The PDK used here is IHP SG13G2 with a modified .lib file: the timing, capacitance and power values were changed, while the .lef, .gds and wire RC files are unchanged. All results below are for the modified .lib, and differ from what the original PDK gives.

`config.mk`:
```
export PLATFORM = ihp-sg13g2
export DESIGN_NAME = instr_decoder
export DESIGN_NICKNAME = d
export VERILOG_FILES = /design/src/rtl/alucodes.sv /design/src/rtl/decoder_pkg.sv /design/src/rtl/branch_cond.sv /design/src/rtl/instr_decoder.sv
export SDC_FILE = /design/constraint.sdc
export NUM_CORES = 1
export LEC_CHECK = 0
export ABC_CLOCK_PERIOD_IN_PS = 800
export BUFFER_PORTS_ARGS = -buffer_cell sg13g2_buf_4
export CAP_MARGIN = 40
export CORE_MARGIN = 35
export CORE_UTILIZATION = 48
export CTS_CLUSTER_DIAMETER = 80
export CTS_CLUSTER_SIZE = 4
export DETAILED_ROUTE_END_ITERATION = 8
export GPL_TIMING_DRIVEN = 0
export LIB_FILES = /design/modified/sg13g2_stdcell_typ_1p20V_25C.lib
export PLACE_DENSITY = 0.77
export SETUP_SLACK_MARGIN = 0.4
export SYNTH_ARGS = -nofsm -noshare
export SYNTH_HDL_FRONTEND = slang
export SYNTH_HIERARCHICAL = 1
export SYNTH_SLANG_ARGS = --single-unit
```
`constraint.sdc`:
```
create_clock -name clk -period 0.8 [get_ports clk]
set_input_delay 0.08 -clock clk [delete_from_list [all_inputs] [get_ports clk]]
set_output_delay 0.08 -clock clk [all_outputs]
set_load 0.01 [all_outputs]
```
`src/rtl/alucodes.sv`:
```
// ALU function codes shared by the decoder and the datapath.
package alucodes;

    localparam logic [2:0] RA   = 3'b000;
    localparam logic [2:0] RB   = 3'b001;
    localparam logic [2:0] RADD = 3'b010;
    localparam logic [2:0] RSUB = 3'b011;

endpackage

```
`src/rtl/decoder_pkg.sv`:
```
// Opcode/state enums, instruction field positions and the opcode decode table.
package decoder_pkg;

    import alucodes::*;

    typedef enum logic [3:0] {
        OP_NOP  = 4'b0000,
        OP_ADD  = 4'b0001,
        OP_ADDI = 4'b0010,
        OP_SUB  = 4'b0011,
        OP_SUBI = 4'b0100,
        OP_MOV  = 4'b0101,
        OP_LDI  = 4'b0110,
        OP_BEQ  = 4'b1000,
        OP_BNE  = 4'b1001,
        OP_BCS  = 4'b1010,
        OP_HALT = 4'b1111
    } opcode_e;

    typedef enum logic [1:0] {
        ST_IDLE   = 2'b00,
        ST_EXEC   = 2'b01,
        ST_HALTED = 2'b10
    } state_e;

    localparam int OP_MSB  = 15;
    localparam int OP_LSB  = 12;
    localparam int RD_MSB  = 11;
    localparam int RD_LSB  = 9;
    localparam int RS_MSB  = 8;
    localparam int RS_LSB  = 6;
    localparam int IMM_MSB = 7;
    localparam int IMM_LSB = 0;

    localparam int FLAG_V = 3;
    localparam int FLAG_N = 2;
    localparam int FLAG_Z = 1;
    localparam int FLAG_C = 0;

    typedef struct packed {
        logic [2:0] alu_func;
        logic       b_imm_sel;
        logic       reg_we;
        logic       is_arith;
        logic       is_branch;
        logic       is_halt;
        logic       legal;
    } decode_t;

    // Unknown opcodes (and branches when disabled) fall through as NOP with legal=0.
    function automatic decode_t decode_op(input logic [3:0] op, input logic branch_en);
        decode_t d;
        d          = '0;
        d.alu_func = RA;
        d.legal    = 1'b1;
        case (op)
            OP_NOP:  ;
            OP_ADD:  begin d.alu_func = RADD; d.reg_we = 1'b1; d.is_arith = 1'b1; end
            OP_ADDI: begin d.alu_func = RADD; d.b_imm_sel = 1'b1; d.reg_we = 1'b1; d.is_arith = 1'b1; end
            OP_SUB:  begin d.alu_func = RSUB; d.reg_we = 1'b1; d.is_arith = 1'b1; end
            OP_SUBI: begin d.alu_func = RSUB; d.b_imm_sel = 1'b1; d.reg_we = 1'b1; d.is_arith = 1'b1; end
            OP_MOV:  begin d.alu_func = RB; d.reg_we = 1'b1; end
            OP_LDI:  begin d.alu_func = RB; d.b_imm_sel = 1'b1; d.reg_we = 1'b1; end
            OP_BEQ, OP_BNE, OP_BCS: begin
                d.is_branch = branch_en;
                d.legal     = branch_en;
            end
            OP_HALT: d.is_halt = 1'b1;
            default: d.legal = 1'b0;
        endcase
        return d;
    endfunction

endpackage

```
`src/rtl/branch_cond.sv`:
```
// Combinational branch condition: BEQ on Z, BNE on !Z, BCS on C.
module branch_cond
    import decoder_pkg::*;
(
    input  logic [3:0] opcode,
    input  logic [3:0] flags,
    output logic       taken
);

    logic [1:0] w_unused_flags;
    assign w_unused_flags = {flags[FLAG_V], flags[FLAG_N]};

    always_comb begin
        taken = 1'b0;
        case (opcode)
            OP_BEQ:  taken = flags[FLAG_Z];
            OP_BNE:  taken = ~flags[FLAG_Z];
            OP_BCS:  taken = flags[FLAG_C];
            default: taken = 1'b0;
        endcase
    end

endmodule

```
`src/rtl/instr_decoder.sv`:
```
// Two-cycle instruction decoder (IDLE/EXEC/HALTED) with registered control outputs.
// Define BRANCH_EN to enable BEQ/BNE/BCS; otherwise they decode as illegal and pc_load is 0.
module instr_decoder
    import alucodes::*;
    import decoder_pkg::*;
#(
    parameter int n  = 8,
    parameter int IW = 16
)
(
    input  logic          clk,
    input  logic          nReset,
    input  logic [IW-1:0] instr,
    input  logic          instr_valid,
    output logic          instr_ready,
    input  logic [3:0]    alu_flags,
    output logic [2:0]    alu_func,
    output logic          b_imm_sel,
    output logic [n-1:0]  imm,
    output logic [2:0]    rd_addr,
    output logic [2:0]    rs_addr,
    output logic          reg_we,
    output logic          pc_incr,
    output logic          pc_load,
    output logic [3:0]    flags_q,
    output logic          halted,
    output logic          illegal
);

`ifdef BRANCH_EN
    localparam logic BRANCH_EN_C = 1'b1;
`else
    localparam logic BRANCH_EN_C = 1'b0;
`endif

    state_e        r_state;
    logic [2:0]    r_alu_func;
    logic          r_b_imm_sel;
    logic [n-1:0]  r_imm;
    logic [2:0]    r_rd_addr;
    logic [2:0]    r_rs_addr;
    logic          r_reg_we;
    logic          r_pc_incr;
    logic [3:0]    r_flags;
    logic          r_halted;
    logic          r_illegal;
    logic          r_is_arith;
    logic          r_is_halt;

    decode_t       w_dec;
    logic          w_branch_taken;

    assign w_dec = decode_op(instr[OP_MSB:OP_LSB], BRANCH_EN_C);

`ifdef BRANCH_EN
    logic w_taken;
    logic r_pc_load;

    // Evaluated against flags_q before any EXEC-end capture, i.e. flags at EXEC start.
    branch_cond u_branch_cond (
        .opcode (instr[OP_MSB:OP_LSB]),
        .flags  (r_flags),
        .taken  (w_taken)
    );

    assign w_branch_taken = w_dec.is_branch & w_taken;
    assign pc_load        = r_pc_load;

    always_ff @(posedge clk or negedge nReset) begin
        if (!nReset) begin
            r_pc_load <= 1'b0;
        end else if (r_state == ST_IDLE && instr_valid) begin
            r_pc_load <= w_branch_taken;
        end else begin
            r_pc_load <= 1'b0;
        end
    end
`else
    assign w_branch_taken = w_dec.is_branch;
    assign pc_load        = 1'b0;
`endif

    always_ff @(posedge clk or negedge nReset) begin
        if (!nReset) begin
            r_state     <= ST_IDLE;
            r_alu_func  <= RA;
            r_b_imm_sel <= 1'b0;
            r_imm       <= '0;
            r_rd_addr   <= '0;
            r_rs_addr   <= '0;
            r_reg_we    <= 1'b0;
            r_pc_incr   <= 1'b0;
            r_flags     <= '0;
            r_halted    <= 1'b0;
            r_illegal   <= 1'b0;
            r_is_arith  <= 1'b0;
            r_is_halt   <= 1'b0;
        end else begin
            case (r_state)
                ST_IDLE: begin
                    if (instr_valid) begin
                        r_state     <= ST_EXEC;
                        r_alu_func  <= w_dec.alu_func;
                        r_b_imm_sel <= w_dec.b_imm_sel;
                        r_imm       <= n'(instr[IMM_MSB:IMM_LSB]);
                        r_rd_addr   <= instr[RD_MSB:RD_LSB];
                        r_rs_addr   <= instr[RS_MSB:RS_LSB];
                        r_reg_we    <= w_dec.reg_we;
                        r_pc_incr   <= ~w_branch_taken;
                        r_is_arith  <= w_dec.is_arith;
                        r_is_halt   <= w_dec.is_halt;
                        if (!w_dec.legal) begin
                            r_illegal <= 1'b1;
                        end
                    end
                end
                ST_EXEC: begin
                    r_alu_func  <= RA;
                    r_b_imm_sel <= 1'b0;
                    r_reg_we    <= 1'b0;
                    r_pc_incr   <= 1'b0;
                    if (r_is_arith) begin
                        r_flags <= alu_flags;
                    end
                    if (r_is_halt) begin
                        r_state  <= ST_HALTED;
                        r_halted <= 1'b1;
                    end else begin
                        r_state <= ST_IDLE;
                    end
                end
                ST_HALTED: r_state <= ST_HALTED;
                default:   r_state <= ST_IDLE;
            endcase
        end
    end

    assign instr_ready = (r_state == ST_IDLE);
    assign alu_func    = r_alu_func;
    assign b_imm_sel   = r_b_imm_sel;
    assign imm         = r_imm;
    assign rd_addr     = r_rd_addr;
    assign rs_addr     = r_rs_addr;
    assign reg_we      = r_reg_we;
    assign pc_incr     = r_pc_incr;
    assign flags_q     = r_flags;
    assign halted      = r_halted;
    assign illegal     = r_illegal;

endmodule
```
`ihp-sg13g2_excerpts/config.mk`:
```
# From ihp-sg13g2/config.mk (excerpt)
# A value set with ?= is a default, which the design's own settings replace.
export DONT_USE_CELLS += \
sg13g2_lgcp_1 \
sg13g2_sighold \
sg13g2_slgcp_1 \
sg13g2_dfrbp_2
export IO_PLACER_V ?= Metal2
export IO_PLACER_H ?= Metal3
export MIN_ROUTING_LAYER    ?= Metal2
export MAX_ROUTING_LAYER    ?= Metal5
```
`ihp-sg13g2_excerpts/tech.lef`:
```
# From ihp-sg13g2/lef/sg13g2_tech.lef (excerpt)
LAYER Metal1
  TYPE ROUTING ;
  DIRECTION HORIZONTAL ;
  PITCH 0.42 ;
  WIDTH 0.16 ;
END Metal1
LAYER Metal2
  TYPE ROUTING ;
  DIRECTION VERTICAL ;
  PITCH 0.48 ;
  WIDTH 0.20 ;
END Metal2
LAYER Metal3
  TYPE ROUTING ;
  DIRECTION HORIZONTAL ;
  PITCH 0.42 ;
  WIDTH 0.20 ;
END Metal3
LAYER Metal4
  TYPE ROUTING ;
  DIRECTION VERTICAL ;
  PITCH 0.48 ;
  WIDTH 0.20 ;
END Metal4
LAYER Metal5
  TYPE ROUTING ;
  DIRECTION HORIZONTAL ;
  PITCH 0.42 ;
  WIDTH 0.20 ;
END Metal5
# From ihp-sg13g2/lef/sg13g2_stdcell.lef (excerpt)
SITE CoreSite
  CLASS CORE ;
  SIZE 0.48 BY 3.78 ;
END CoreSite
```
`ihp-sg13g2_excerpts/setRC.tcl`:
```
# From ihp-sg13g2/setRC.tcl (excerpt)
# kohm/um and pF/um, for estimates until the routed wires are extracted.
set_layer_rc -layer Metal2 -resistance 2.53519E-03 -capacitance 1.69121E-04
set_layer_rc -layer Metal3 -resistance 1.54329E-03 -capacitance 1.82832E-04
set_layer_rc -layer Metal4 -resistance 6.31424E-04 -capacitance 1.66454E-04
set_layer_rc -layer Metal5 -resistance 6.84051E-04 -capacitance 8.57431E-05
set_wire_rc -signal -resistance 2.07259E-03 -capacitance 1.73072E-04
set_wire_rc -clock -resistance 2.48603E-03 -capacitance 1.44812E-04
```
`ihp-sg13g2_excerpts/modified/cells.lib`:
```
/* modified .lib (not the original values) */
/* An excerpt, not the whole library; the values are the modified ones that the flow read. Cells:
   for some kinds of gate, the type with the most instances after synthesis. Some cells of the worst
   setup path after layout are included. Delay tables are given for some arcs of that path, cut to
   the rows and columns near its slews and loads. Where several tables fit an arc's edges, the
   slowest sets its delay; tables that set no delay on this path are left out. Further tables are
   examples, with their first few index points only. Everything else is left out. */
/* /design/modified/sg13g2_stdcell_typ_1p20V_25C.lib (modified) */
library (sg13g2_stdcell_typ_1p20V_25C) {
  delay_model : table_lookup;
  capacitive_load_unit (1,pf);
  leakage_power_unit : "1pW";
  time_unit : "1ns";
  voltage_unit : "1V";
  nom_voltage : 1.2;
  power_lut_template (POWER_7x7ds1) {
    variable_1 : input_transition_time;
    variable_2 : total_output_net_capacitance;
  }
  lu_table_template (TIMING_DELAY_7x7ds1) {
    variable_1 : input_net_transition;
    variable_2 : total_output_net_capacitance;
  }
  power_lut_template (passive_POWER_7x1ds1) {
    variable_1 : input_transition_time;
  }
  cell (sg13g2_a21o_1) {
    area : 12.7008;
    cell_leakage_power : 368.83;
    pin (X) {
      direction : "output";
      function : "((A1*A2)+B1)";
      timing () {
        related_pin : "B1";
        timing_sense : positive_unate;
        timing_type : combinational;
        when : "(A1 * !A2)";
        cell_rise (TIMING_DELAY_7x7ds1) {
          index_1 ("0.0186, 0.0966");
          index_2 ("0.001, 0.0234, 0.039");
          values ( \
            "0.0407283, 0.0917701, 0.12509", \
            "0.0669504, 0.119194, 0.152617" \
          );
        }
      }
    }
    pin (A1) {
      direction : "input";
      capacitance : 0.00266323;
    }
    pin (A2) {
      direction : "input";
      capacitance : 0.00275119;
    }
    pin (B1) {
      direction : "input";
      capacitance : 0.002579;
    }
  }
  cell (sg13g2_and4_1) {
    area : 14.5152;
    cell_leakage_power : 192.924;
    pin (X) {
      direction : "output";
      function : "(A*B*C*D)";
      timing () {
        related_pin : "A";
        timing_sense : positive_unate;
        timing_type : combinational;
        cell_rise (TIMING_DELAY_7x7ds1) {
          index_1 ("0.0186, 0.0966, 0.174");
          index_2 ("0.001, 0.0234, 0.039");
          values ( \
            "0.0716833, 0.123889, 0.152597", \
            "0.0906318, 0.14327, 0.171927", \
            "0.106108, 0.159324, 0.188172" \
          );
        }
      }
    }
    pin (A) {
      direction : "input";
      capacitance : 0.00222758;
    }
    pin (B) {
      direction : "input";
      capacitance : 0.00234604;
    }
    pin (C) {
      direction : "input";
      capacitance : 0.00234172;
    }
    pin (D) {
      direction : "input";
      capacitance : 0.0023492;
    }
  }
  cell (sg13g2_buf_1) {
    area : 7.2576;
    cell_leakage_power : 183.126;
    pin (X) {
      direction : "output";
      function : "A";
    }
    pin (A) {
      direction : "input";
      capacitance : 0.00239919;
    }
  }
  cell (sg13g2_buf_2) {
    area : 9.072;
    pin (X) {
      direction : "output";
      function : "A";
      timing () {
        related_pin : "A";
        timing_sense : positive_unate;
        timing_type : combinational;
        cell_rise (TIMING_DELAY_7x7ds1) {
          index_1 ("0.0186, 0.0966");
          index_2 ("0.001, 0.0468, 0.078");
          values ( \
            "0.0358837, 0.0807693, 0.108779", \
            "0.0598454, 0.105423, 0.133402" \
          );
        }
      }
    }
    pin (A) {
      direction : "input";
      capacitance : 0.00277642;
    }
  }
  cell (sg13g2_dfrbpq_1) {
    area : 48.9888;
    cell_leakage_power : 806.615;
    pin (Q) {
      direction : "output";
      function : "IQ";
    }
    pin (CLK) {
      direction : "input";
      capacitance : 0.00296356;
      internal_power () {
        rise_power (passive_POWER_7x1ds1) {
          index_1 ("0.0186, 0.0966");
          values ( \
            "0.00762229, 0.00735574" \
          );
        }
      }
    }
    pin (D) {
      direction : "input";
      capacitance : 0.00151899;
    }
    pin (RESET_B) {
      direction : "input";
      capacitance : 0.00544273;
    }
    ff (IQ,IQN) {
      clear : "RESET_B'";
      clocked_on : "CLK";
      next_state : "D";
    }
  }
  cell (sg13g2_dfrbpq_2) {
    area : 50.8032;
    pin (Q) {
      direction : "output";
      function : "IQ";
      timing () {
        related_pin : "CLK";
        timing_sense : non_unate;
        timing_type : rising_edge;
        cell_fall (TIMING_DELAY_7x7ds1) {
          index_1 ("0.0186, 0.0966");
          index_2 ("0.001, 0.0468");
          values ( \
            "0.105081, 0.144376", \
            "0.128755, 0.168005" \
          );
        }
      }
    }
    pin (CLK) {
      direction : "input";
      capacitance : 0.00297359;
    }
    pin (D) {
      direction : "input";
      capacitance : 0.00152291;
    }
    pin (RESET_B) {
      direction : "input";
      capacitance : 0.00548987;
    }
    ff (IQ,IQN) {
      clear : "RESET_B'";
      clocked_on : "CLK";
      next_state : "D";
    }
  }
  cell (sg13g2_inv_1) {
    area : 5.4432;
    cell_leakage_power : 127.896;
    pin (Y) {
      direction : "output";
      function : "!(A)";
      timing () {
        related_pin : "A";
        timing_sense : negative_unate;
        timing_type : combinational;
        cell_rise (TIMING_DELAY_7x7ds1) {
          index_1 ("0.0186, 0.0966");
          index_2 ("0.001, 0.0234");
          values ( \
            "0.0127501, 0.0526361", \
            "0.0246967, 0.078975" \
          );
        }
      }
    }
    pin (A) {
      direction : "input";
      capacitance : 0.00295347;
    }
  }
  cell (sg13g2_mux2_1) {
    area : 18.144;
    cell_leakage_power : 364.582;
    pin (X) {
      direction : "output";
      function : "(!S*A0)+(S*A1)";
      timing () {
        related_pin : "A0";
        timing_sense : positive_unate;
        timing_type : combinational;
        cell_rise (TIMING_DELAY_7x7ds1) {
          index_1 ("0.0186, 0.0966, 0.174");
          index_2 ("0.001, 0.0234");
          values ( \
            "0.06221, 0.117818", \
            "0.0901744, 0.146045", \
            "0.109204, 0.165778" \
          );
        }
      }
      internal_power () {
        related_pin : "S";
        rise_power (POWER_7x7ds1) {
          index_1 ("0.0186, 0.0966, 0.174");
          index_2 ("0.001, 0.0234, 0.039");
          values ( \
            "0.0102568, 0.0106868, 0.0107179", \
            "0.0101535, 0.0105618, 0.0106278", \
            "0.0101183, 0.0104465, 0.0105162" \
          );
        }
      }
    }
    pin (A0) {
      direction : "input";
      capacitance : 0.00358691;
    }
    pin (A1) {
      direction : "input";
      capacitance : 0.00372115;
    }
    pin (S) {
      direction : "input";
      capacitance : 0.0065149;
    }
  }
  cell (sg13g2_nand2_1) {
    area : 7.2576;
    cell_leakage_power : 154.367;
    pin (Y) {
      direction : "output";
      function : "!(A*B)";
      timing () {
        related_pin : "A";
        timing_sense : negative_unate;
        timing_type : combinational;
        cell_rise (TIMING_DELAY_7x7ds1) {
          index_1 ("0.0186, 0.0966");
          index_2 ("0.001, 0.0234, 0.039");
          values ( \
            "0.0115862, 0.0442988, 0.066349", \
            "0.0222899, 0.0660516, 0.0888884" \
          );
        }
      }
    }
    pin (A) {
      direction : "input";
      capacitance : 0.0034054;
    }
    pin (B) {
      direction : "input";
      capacitance : 0.00351418;
    }
  }
  cell (sg13g2_nor2_1) {
    area : 7.2576;
    cell_leakage_power : 194.041;
    pin (Y) {
      direction : "output";
      function : "!(A+B)";
    }
    pin (A) {
      direction : "input";
      capacitance : 0.00325353;
    }
    pin (B) {
      direction : "input";
      capacitance : 0.00312339;
    }
  }
  cell (sg13g2_nor2_2) {
    area : 10.8864;
    pin (Y) {
      direction : "output";
      function : "!(A+B)";
      timing () {
        related_pin : "A";
        timing_sense : negative_unate;
        timing_type : combinational;
        cell_rise (TIMING_DELAY_7x7ds1) {
          index_1 ("0.0186, 0.0966, 0.174");
          index_2 ("0.001, 0.0234, 0.039");
          values ( \
            "0.0323036, 0.0870865, 0.124279", \
            "0.051437, 0.112256, 0.150102", \
            "0.0611641, 0.131799, 0.171851" \
          );
        }
      }
    }
    pin (A) {
      direction : "input";
      capacitance : 0.00620955;
    }
    pin (B) {
      direction : "input";
      capacitance : 0.00599662;
    }
  }
  cell (sg13g2_o21ai_1) {
    area : 9.072;
    cell_leakage_power : 187.427;
    pin (Y) {
      direction : "output";
      function : "!((A1+A2)*B1)";
      timing () {
        related_pin : "A1";
        timing_sense : negative_unate;
        timing_type : combinational;
        cell_rise (TIMING_DELAY_7x7ds1) {
          index_1 ("0.0186, 0.0966");
          index_2 ("0.001, 0.0234, 0.039");
          values ( \
            "0.0668415, 0.223627, 0.330984", \
            "0.0953483, 0.256032, 0.363672" \
          );
        }
      }
      internal_power () {
        related_pin : "B1";
        rise_power (POWER_7x7ds1) {
          index_1 ("0.0186, 0.0966");
          index_2 ("0.001, 0.0234, 0.039");
          values ( \
            "0.00167436, 0.0021821, 0.00217457", \
            "0.00152273, 0.00194875, 0.00198728" \
          );
        }
      }
    }
    pin (A1) {
      direction : "input";
      capacitance : 0.00330412;
    }
    pin (A2) {
      direction : "input";
      capacitance : 0.00327379;
    }
    pin (B1) {
      direction : "input";
      capacitance : 0.00314544;
    }
  }
  cell (sg13g2_or3_1) {
    area : 12.7008;
    cell_leakage_power : 264.573;
    pin (X) {
      direction : "output";
      function : "(A+B+C)";
      timing () {
        related_pin : "A";
        timing_sense : positive_unate;
        timing_type : combinational;
        cell_rise (TIMING_DELAY_7x7ds1) {
          index_1 ("0.0186, 0.0966, 0.174");
          index_2 ("0.001, 0.0234");
          values ( \
            "0.0361516, 0.0740303", \
            "0.0590475, 0.0971471", \
            "0.0746138, 0.113325" \
          );
        }
      }
    }
    pin (A) {
      direction : "input";
      capacitance : 0.00243858;
    }
    pin (B) {
      direction : "input";
      capacitance : 0.00237597;
    }
    pin (C) {
      direction : "input";
      capacitance : 0.0022589;
    }
  }
  cell (sg13g2_tielo) {
    area : 7.2576;
    cell_leakage_power : 99.4986;
    pin (L_LO) {
      direction : "output";
      function : "0";
    }
  }
  cell (sg13g2_xnor2_1) {
    area : 14.5152;
    cell_leakage_power : 510.29;
    pin (Y) {
      direction : "output";
      function : "!(A^B)";
      timing () {
        related_pin : "A";
        timing_sense : non_unate;
        timing_type : combinational;
        cell_rise (TIMING_DELAY_7x7ds1) {
          index_1 ("0.0186, 0.0966");
          index_2 ("0.001, 0.0234, 0.039");
          values ( \
            "0.0489565, 0.167773, 0.248712", \
            "0.073744, 0.196725, 0.277991" \
          );
        }
      }
    }
    pin (A) {
      direction : "input";
      capacitance : 0.00646506;
    }
    pin (B) {
      direction : "input";
      capacitance : 0.00585156;
    }
  }
}
```
# results with the modified .lib
## Word level (Yosys, flattened, before mapping)

Index checks and enable logic that the tools add are counted.

| cells by class | value |
|---|---|
| multiplexer cells | 17 |
| reduce and logical (&&, ||, !) cells | 15 |
| bitwise operators | 1 |
| equality and inequality tests | 10 |

Operators by type and width:

| kind | number |
|---|---|
| 4-bit by 3-bit == test with 1-bit output, second input constant | 3 |
| 2-bit case mux with 3 select lines | 2 |
| 4-bit by 2-bit == test with 1-bit output, second input constant | 2 |
| 1-bit 2-to-1 mux | 8 |
| 2-bit AND reduction | 4 |
| 8-bit OR reduction | 1 |
| 1-bit case mux with 2 select lines | 3 |
| 3-bit case mux with 2 select lines | 1 |
| 2-bit OR reduction | 3 |
| 6-bit OR reduction | 1 |
| 4-bit by 1-bit == test with 1-bit output, second input constant | 1 |
| 4-bit == test, second input constant | 1 |
| 4-bit zero test | 1 |
| 2-bit 2-to-1 mux | 2 |
| 4-bit OR reduction | 1 |
| 3-bit 2-to-1 mux | 1 |
| 3-bit AND reduction | 1 |
| 3-bit OR reduction | 1 |
| 2-bit by 1-bit == test with 1-bit output, second input constant | 1 |
| 2-bit == test, second input constant | 1 |
| 2-bit zero test | 1 |
| 2-bit inequality test, second input constant | 1 |
| 2-bit nonzero test | 1 |
| 1-bit NOT | 1 |

| storage, ports and cells | value |
|---|---|
| flip-flop bits (word level) | 30 |
| input port bits | 23 |
| word-level logic and storage cells | 56 |
| output and inout bits | 28 |

## Logic depth before layout (Yosys ltp)

| depth | value |
|---|---|
| depth after elaboration | 5 |
| gate-level depth with buffers | 4 |
| mapped depth without buffers | 3 |

## Worst setup path before layout

OpenSTA, ideal clock, no wires.

| path | value |
|---|---|
| path kind | reg2reg |
| start point | reg r_state[1] |
| end point | reg r_imm[2], in the netlist imm[2] |
| required time | 727 ps |
| clock period less this slack | 545 ps |
| arrival | 472 ps |
| path slack | 255 ps |
| setup time | 73 ps |
| path buffers | 1 |
| cell stages (with the launch flop) | 5 |
| cells stage by stage | dfrbpq_1 -> nor2_2 -> nand2_2 -> buf_8 -> mux2_1 |

| between the ends | value |
|---|---|
| longest elaborated chain between the ends | 2 |

Ends and longest elaborated chain:

| element | RTL line | source |
|---|---|---|
| from (decl) | instr_decoder.sv:36 | `state_e r_state;` |
| from (signal assigned) | instr_decoder.sv:85 | `r_state <= ST_IDLE;` |
| from (signal assigned) | instr_decoder.sv:102 | `r_state <= ST_EXEC;` |
| from (signal assigned) | instr_decoder.sv:126 | `r_state <= ST_HALTED;` |
| 2-bit zero test | n/a |  |
| net instr_ready | instr_decoder.sv:15 | `output logic instr_ready,` |
| 2-bit AND reduction (no line) | n/a |  |
| to (signal assigned) | instr_decoder.sv:105 | `r_imm <= n'(instr[IMM_MSB:IMM_LSB]);` |
| to (decl) | instr_decoder.sv:39 | `logic [n-1:0] r_imm;` |

The timed path passes the listed nets, and every way through them passes these cells.
A chain may end at the register's enable or synchronous reset.

## Worst setup path after layout

| path | value |
|---|---|
| start point | reg r_state[1] |
| end point | reg r_is_arith |

| between the ends | value |
|---|---|
| longest elaborated chain between the ends | 2 |

Ends and longest elaborated chain:

| element | RTL line | source |
|---|---|---|
| 2-bit zero test | instr_decoder.sv:99 | `case (r_state)` |
| 2-bit AND reduction (no line) | n/a |  |
| to (signal assigned) | instr_decoder.sv:110 | `r_is_arith <= w_dec.is_arith;` |
| to (decl) | instr_decoder.sv:47 | `logic r_is_arith;` |

Every way passes these cells.

## Cells and area after synthesis, for the excerpt's cell types

Instances and area:

| cell | number | area (um^2) |
|---|---|---|
| dfrbpq_1 | 27 | 1322.7 |
| mux2_1 | 12 | 217.7 |
| o21ai_1 | 11 | 99.8 |
| nand2_1 | 5 | 36.3 |
| inv_1 | 5 | 27.2 |
| buf_1 | 4 | 29.0 |
| nor2_1 | 3 | 21.8 |
| and4_1 | 1 | 14.5 |
| xnor2_1 | 1 | 14.5 |
| a21o_1 | 1 | 12.7 |
| or3_1 | 1 | 12.7 |
| nor2_2 | 1 | 10.9 |
| tielo | 1 | 7.3 |
| types not in the excerpt (8) | 14 | 203.2 |
| all cells | 87 | 2030.3 |

## Slew, load and delay along the final worst setup path

Extracted parasitics: loads include the wires, and delays are computed at the effective capacitance, not at the whole load.

| start of the path | value |
|---|---|
| path kind | reg2reg |
| launch clock arrival | 0.1291 ns |

Arcs:

| cell | pins | edges | input wire delay (ns) | slew at the input (ns) | load (pF) | arc delay (ns) |
|---|---|---|---|---|---|---|
| dfrbpq_2 | CLK->Q | rise->fall | 0.0000 | 0.0478 | 0.0211 | 0.1310 |
| nor2_2 | A->Y | fall->rise | 0.0002 | 0.0283 | 0.0152 | 0.0697 |
| buf_2 | A->X | rise->rise | 0.0002 | 0.0641 | 0.0197 | 0.0681 |
| buf_2 | A->X | rise->rise | 0.0005 | 0.0327 | 0.0094 | 0.0484 |
| and4_1 | A->X | rise->rise | 0.0001 | 0.0197 | 0.0126 | 0.0989 |
| a21o_1 | B1->X | rise->rise | 0.0001 | 0.0466 | 0.0048 | 0.0588 |

| end of the path | value |
|---|---|
| arrival | 0.6050 ns |
| required time | 0.8593 ns |
| path slack | 0.2544 ns |

# results with the modified .lib
==> impl_table.tex <==
\begin{tabular}{lr}
\hline
Metric & Value \\
\hline
\multicolumn{2}{l}{\textbf{GRT}} \\
Number of antenna violations at the first check in global routing & 0 \\
Vias in the first global route & 977 \\
Grt ovf & 0 \\
Total Routing Usage GR & 0.0400 \\
Largest net degree at the start of global routing & 9 \\
Global-route wire length before repair & 7550 um \\
\multicolumn{2}{l}{\textbf{Timing}} \\
RSZ-0062 raised after global routing & yes \\
Tmin final & 0.546 ns \\
Ratio of final minimum period to clock period & 0.682 \\
Setup TNS & 0 ns \\
Max Clock Freq & 1830 MHz \\
Final Setup Violations & 0 \\
Final Slew Violations & 0 \\
Least setup slack across all paths after layout & 0.254 ns \\
Transition at the pin with the smallest max-transition slack & 0.158 ns \\
Max-fanout violation count & 0 \\
Relative max-transition margin & 0.937 \\
Worst clock skew & 0.00602 ns \\
Number of endpoints with negative hold slack in the final report & 0 \\
\multicolumn{2}{l}{\textbf{Setup path}} \\
Number of cell instances on the worst register-to-register path & 5 \\
Critical setup path kind & register to register \\
R2r setup slk & 0.25 ns \\
CP required & 0.86 ns \\
RR Startpoint & r\_state[1] \\
Worst Path Max Fanout & 2 \\
Worst setup startpoint & r\_state[1] \\
Category of the worst setup path capture point & register \\
Nature of the critical path startpoint & register \\
Worst path arrival time & 0.60 ns \\
Destination of the worst register-to-register timing path & r\_is\_arith \\
\multicolumn{2}{l}{\textbf{Die}} \\
Area of the die & 0.0182 mm\^{}2 \\
Die height & 135 um \\
Number of rows in the core area & 16 \\
Effective utilization at floorplan & 0.518 \\
Tap Cells & 0 \\
Die outline width & 135 um \\
Core Box Area & 0.00392 mm\^{}2 \\
Number of primary I/O pins & 51 \\
\multicolumn{2}{l}{\textbf{Clock network}} \\
H-tree depth & 2 \\
Total CTS buffers & 5 \\
Clock-pin slew on the worst setup and hold paths & 0.05 ns \\
Clk sink count & 27 \\
CTS tree & built \\
Clock tree buffer depth & 2 \\
CTS Root Buffer Type & sg13g2\_buf\_2 \\
Clock insertion delay at the later pin of the skew report & 0.14 ns \\
\multicolumn{2}{l}{\textbf{Cells and area}} \\
Number of nets at the end of the flow & 201 \\
Final Instance Area & 0.00340 mm\^{}2 \\
Count of fill cells added during filler insertion & 124 \\
Final Core Density & 0.868 \\
Footprint of the flip-flops and latches & 0.00136 mm\^{}2 \\
Fraction of final layout cells sized beyond drive strength 1 & 0.531 \\
Multi-input combinational cell area & 635 um\^{}2 \\
Number of inserted diodes & 0 \\
Layout Area Growth over Synthesis & 67.6\% \\
Finished Layout Cells & 179 \\
\multicolumn{2}{l}{\textbf{Power and ir drop}} \\
Net Sw Power & 909 uW \\
Internal power consumption & 2.37 mW \\
Reported leakage power & 123 nW \\
Power share of the clock group & 0.120 \\
Worst-case vdd ir drop & 9.41 mV \\
Switching Fraction & 0.277 \\
Part of the total power dissipated in combinational logic & 0.347 \\
Part of the power in registers & 0.533 \\
Power per cell area & 965 mW/mm\^{}2 \\
\multicolumn{2}{l}{\textbf{Worst hold path}} \\
Worst Hold Depth & 2 \\
Worst min-delay path class & input port to register \\
End of the worst hold path & rs\_addr[2] \\
Start point of the worst min-delay path & instr[8] \\
\multicolumn{2}{l}{\textbf{Yosys}} \\
Number of instances in the synthesized netlist & 87 \\
Synthesized cell area & 0.00203 mm\^{}2 \\
Most common cell in the synthesized netlist & sg13g2\_dfrbpq\_1 \\
Count of distinct cell types in the synthesized netlist & 21 \\
Area share of the largest cell type after synthesis & 0.651 \\
Post-synthesis register bit count & 27 \\
Largest area contributor in the netlist & sg13g2\_dfrbpq\_1 \\
Sequential element share of the synthesized area & 0.651 \\
Synthesized area divided by synthesized cell count & 23.3 um\^{}2 \\
Commonest cells post-synth & 27 x sg13g2\_dfrbpq\_1, 12 x sg13g2\_mux2\_1, 11 x sg13g2\_o21ai\_1 \\
Top post-synthesis cells by area & sg13g2\_dfrbpq\_1 65\%, sg13g2\_mux2\_1 11\%, sg13g2\_mux2\_2 4.9\% \\
Yosys warns & 3 \\
Dominant synthesized flop cell & sg13g2\_dfrbpq\_1 \\
\multicolumn{2}{l}{\textbf{Detailed routing}} \\
Routed length per placed instance & 32.4 um \\
Number of remaining DRC errors & 0 \\
Count of vias placed by the detailed router & 914 \\
Number of iterations in the first detailed-routing pass & 4 \\
Antenna Nets Post-Route & 0 \\
Per-cell via count in the routed design & 5.11 \\
Iteration-0 DRC Markers & 64 \\
Drt total wl & 5800 um \\
\multicolumn{2}{l}{\textbf{Placement}} \\
Worst Setup Slack post-DPL & 0.0871 ns \\
PortBufs & 48 \\
Placer Congestion & 0.512 \\
Standard cell area after detailed placement & 0.00278 mm\^{}2 \\
Placed Cells & 142 \\
HPWL after DPL & 4040 um \\
\multicolumn{2}{l}{\textbf{Run status}} \\
Result of the run & completed \\
\multicolumn{2}{l}{\textbf{Run}} \\
Number of maximum-capacitance violations & 0 \\
\hline
\end{tabular}
## per-stage QoR
| stage | power, mW | hold WS (ns) |
|---|---|---|
| floorplan | 2.02 | 0.141 |
| global placement | 2.46 | 0.163 |
| detailed placement | 2.48 | 0.165 |
| CTS | 3.01 | 0.0754 |
| global route | 3.44 | 0.0623 |
| finish | 3.28 | 0.0780 |
## power groups by stage
stage	registers [mW]	clock network, mW	logic (mW)
global route	1.77	0.439	1.23
CTS	1.68	0.398	0.929
global placement	1.68	0	0.776
finish	1.75	0.394	1.14
floorplan	1.72	0	0.302
detailed placement	1.69	0	0.790
## worst max-delay path by stage
stage	to	slack, ns	cells past startpoint
6_report	r_is_arith	0.25	5
5_1_grt	flags_q[3]	0.23	4
4_1_cts	r_is_arith	0.29	5
3_5_place_dp	rd_addr[2]	0.09	5
3_3_place_gp	imm[2]	0.24	4
2_1_floorplan	imm[2]	0.27	4
## layout make-up
cell class / count / area share
sequential: 27 / 0.399
timing repair buffer: 83 / 0.361
multi-input combinational: 49 / 0.187
buffer: 5 / 0.0208
clock buffer: 7 / 0.0176
inverter: 5 / 0.00960
tie: 2 / 0.00427
clock inverter: 1 / 0.00160
## repair_timing
action | in CTS | in global routing
cloned | 0 | 0
setup buffers | 17 | 12
endpoints found under the setup margin | 43 | 53
gates resized for setup | 27 | 32
pin swaps | 6 | 3
hold buffers | 0 | 0
## worst max-delay path, stage by stage (launching register included)
cell and delay [ns]:
sg13g2_dfrbpq_2 0.13, sg13g2_nor2_2 0.07, sg13g2_buf_2 0.07, sg13g2_buf_2 0.05, sg13g2_and4_1 0.10, sg13g2_a21o_1 0.06
## sequential cells by signal (all words and copies together) (netlist names), 2 cells and up
name,cells
alu_func,2
flags_q,4
imm,7
r_state,2
rd_addr,3
rs_addr,2
## cells by family after synthesis
logic type             after synthesis  share of synthesized area
XOR/XNOR                             2                     0.0143
buffers and inverters               10                     0.0393
AO/OA/AOI/OAI                       13                     0.0599
flip-flops                          27                      0.651
multiplexers                        17                      0.156
other                                1                    0.00357
AND/OR/NAND/NOR                     17                     0.0751
## routing by layer
layer	routed length, um	global-route usage	share of wire	vias up
Metal5	0	0	0	-
Metal4	178	0	0.031	0
Metal3	2400	0.0647	0.41	19
Metal2	3220	0.0987	0.55	400
Metal1	-	-	-	495
## placed cells by master (no fill, tap or decap), types with 3 or more instances in the layout
cell	synthesis	layout
sg13g2_buf_8	1	25
sg13g2_buf_4	0	28
sg13g2_buf_2	0	10
sg13g2_dfrbpq_2	0	19
sg13g2_inv_1	5	5
sg13g2_mux2_1	12	12
sg13g2_nand2_1	5	3
sg13g2_mux2_2	5	5
sg13g2_dfrbpq_1	27	8
sg13g2_o21ai_1	11	11
sg13g2_buf_1	4	31
sg13g2_nand2_2	1	3
(Power assumes the default switching activity.)
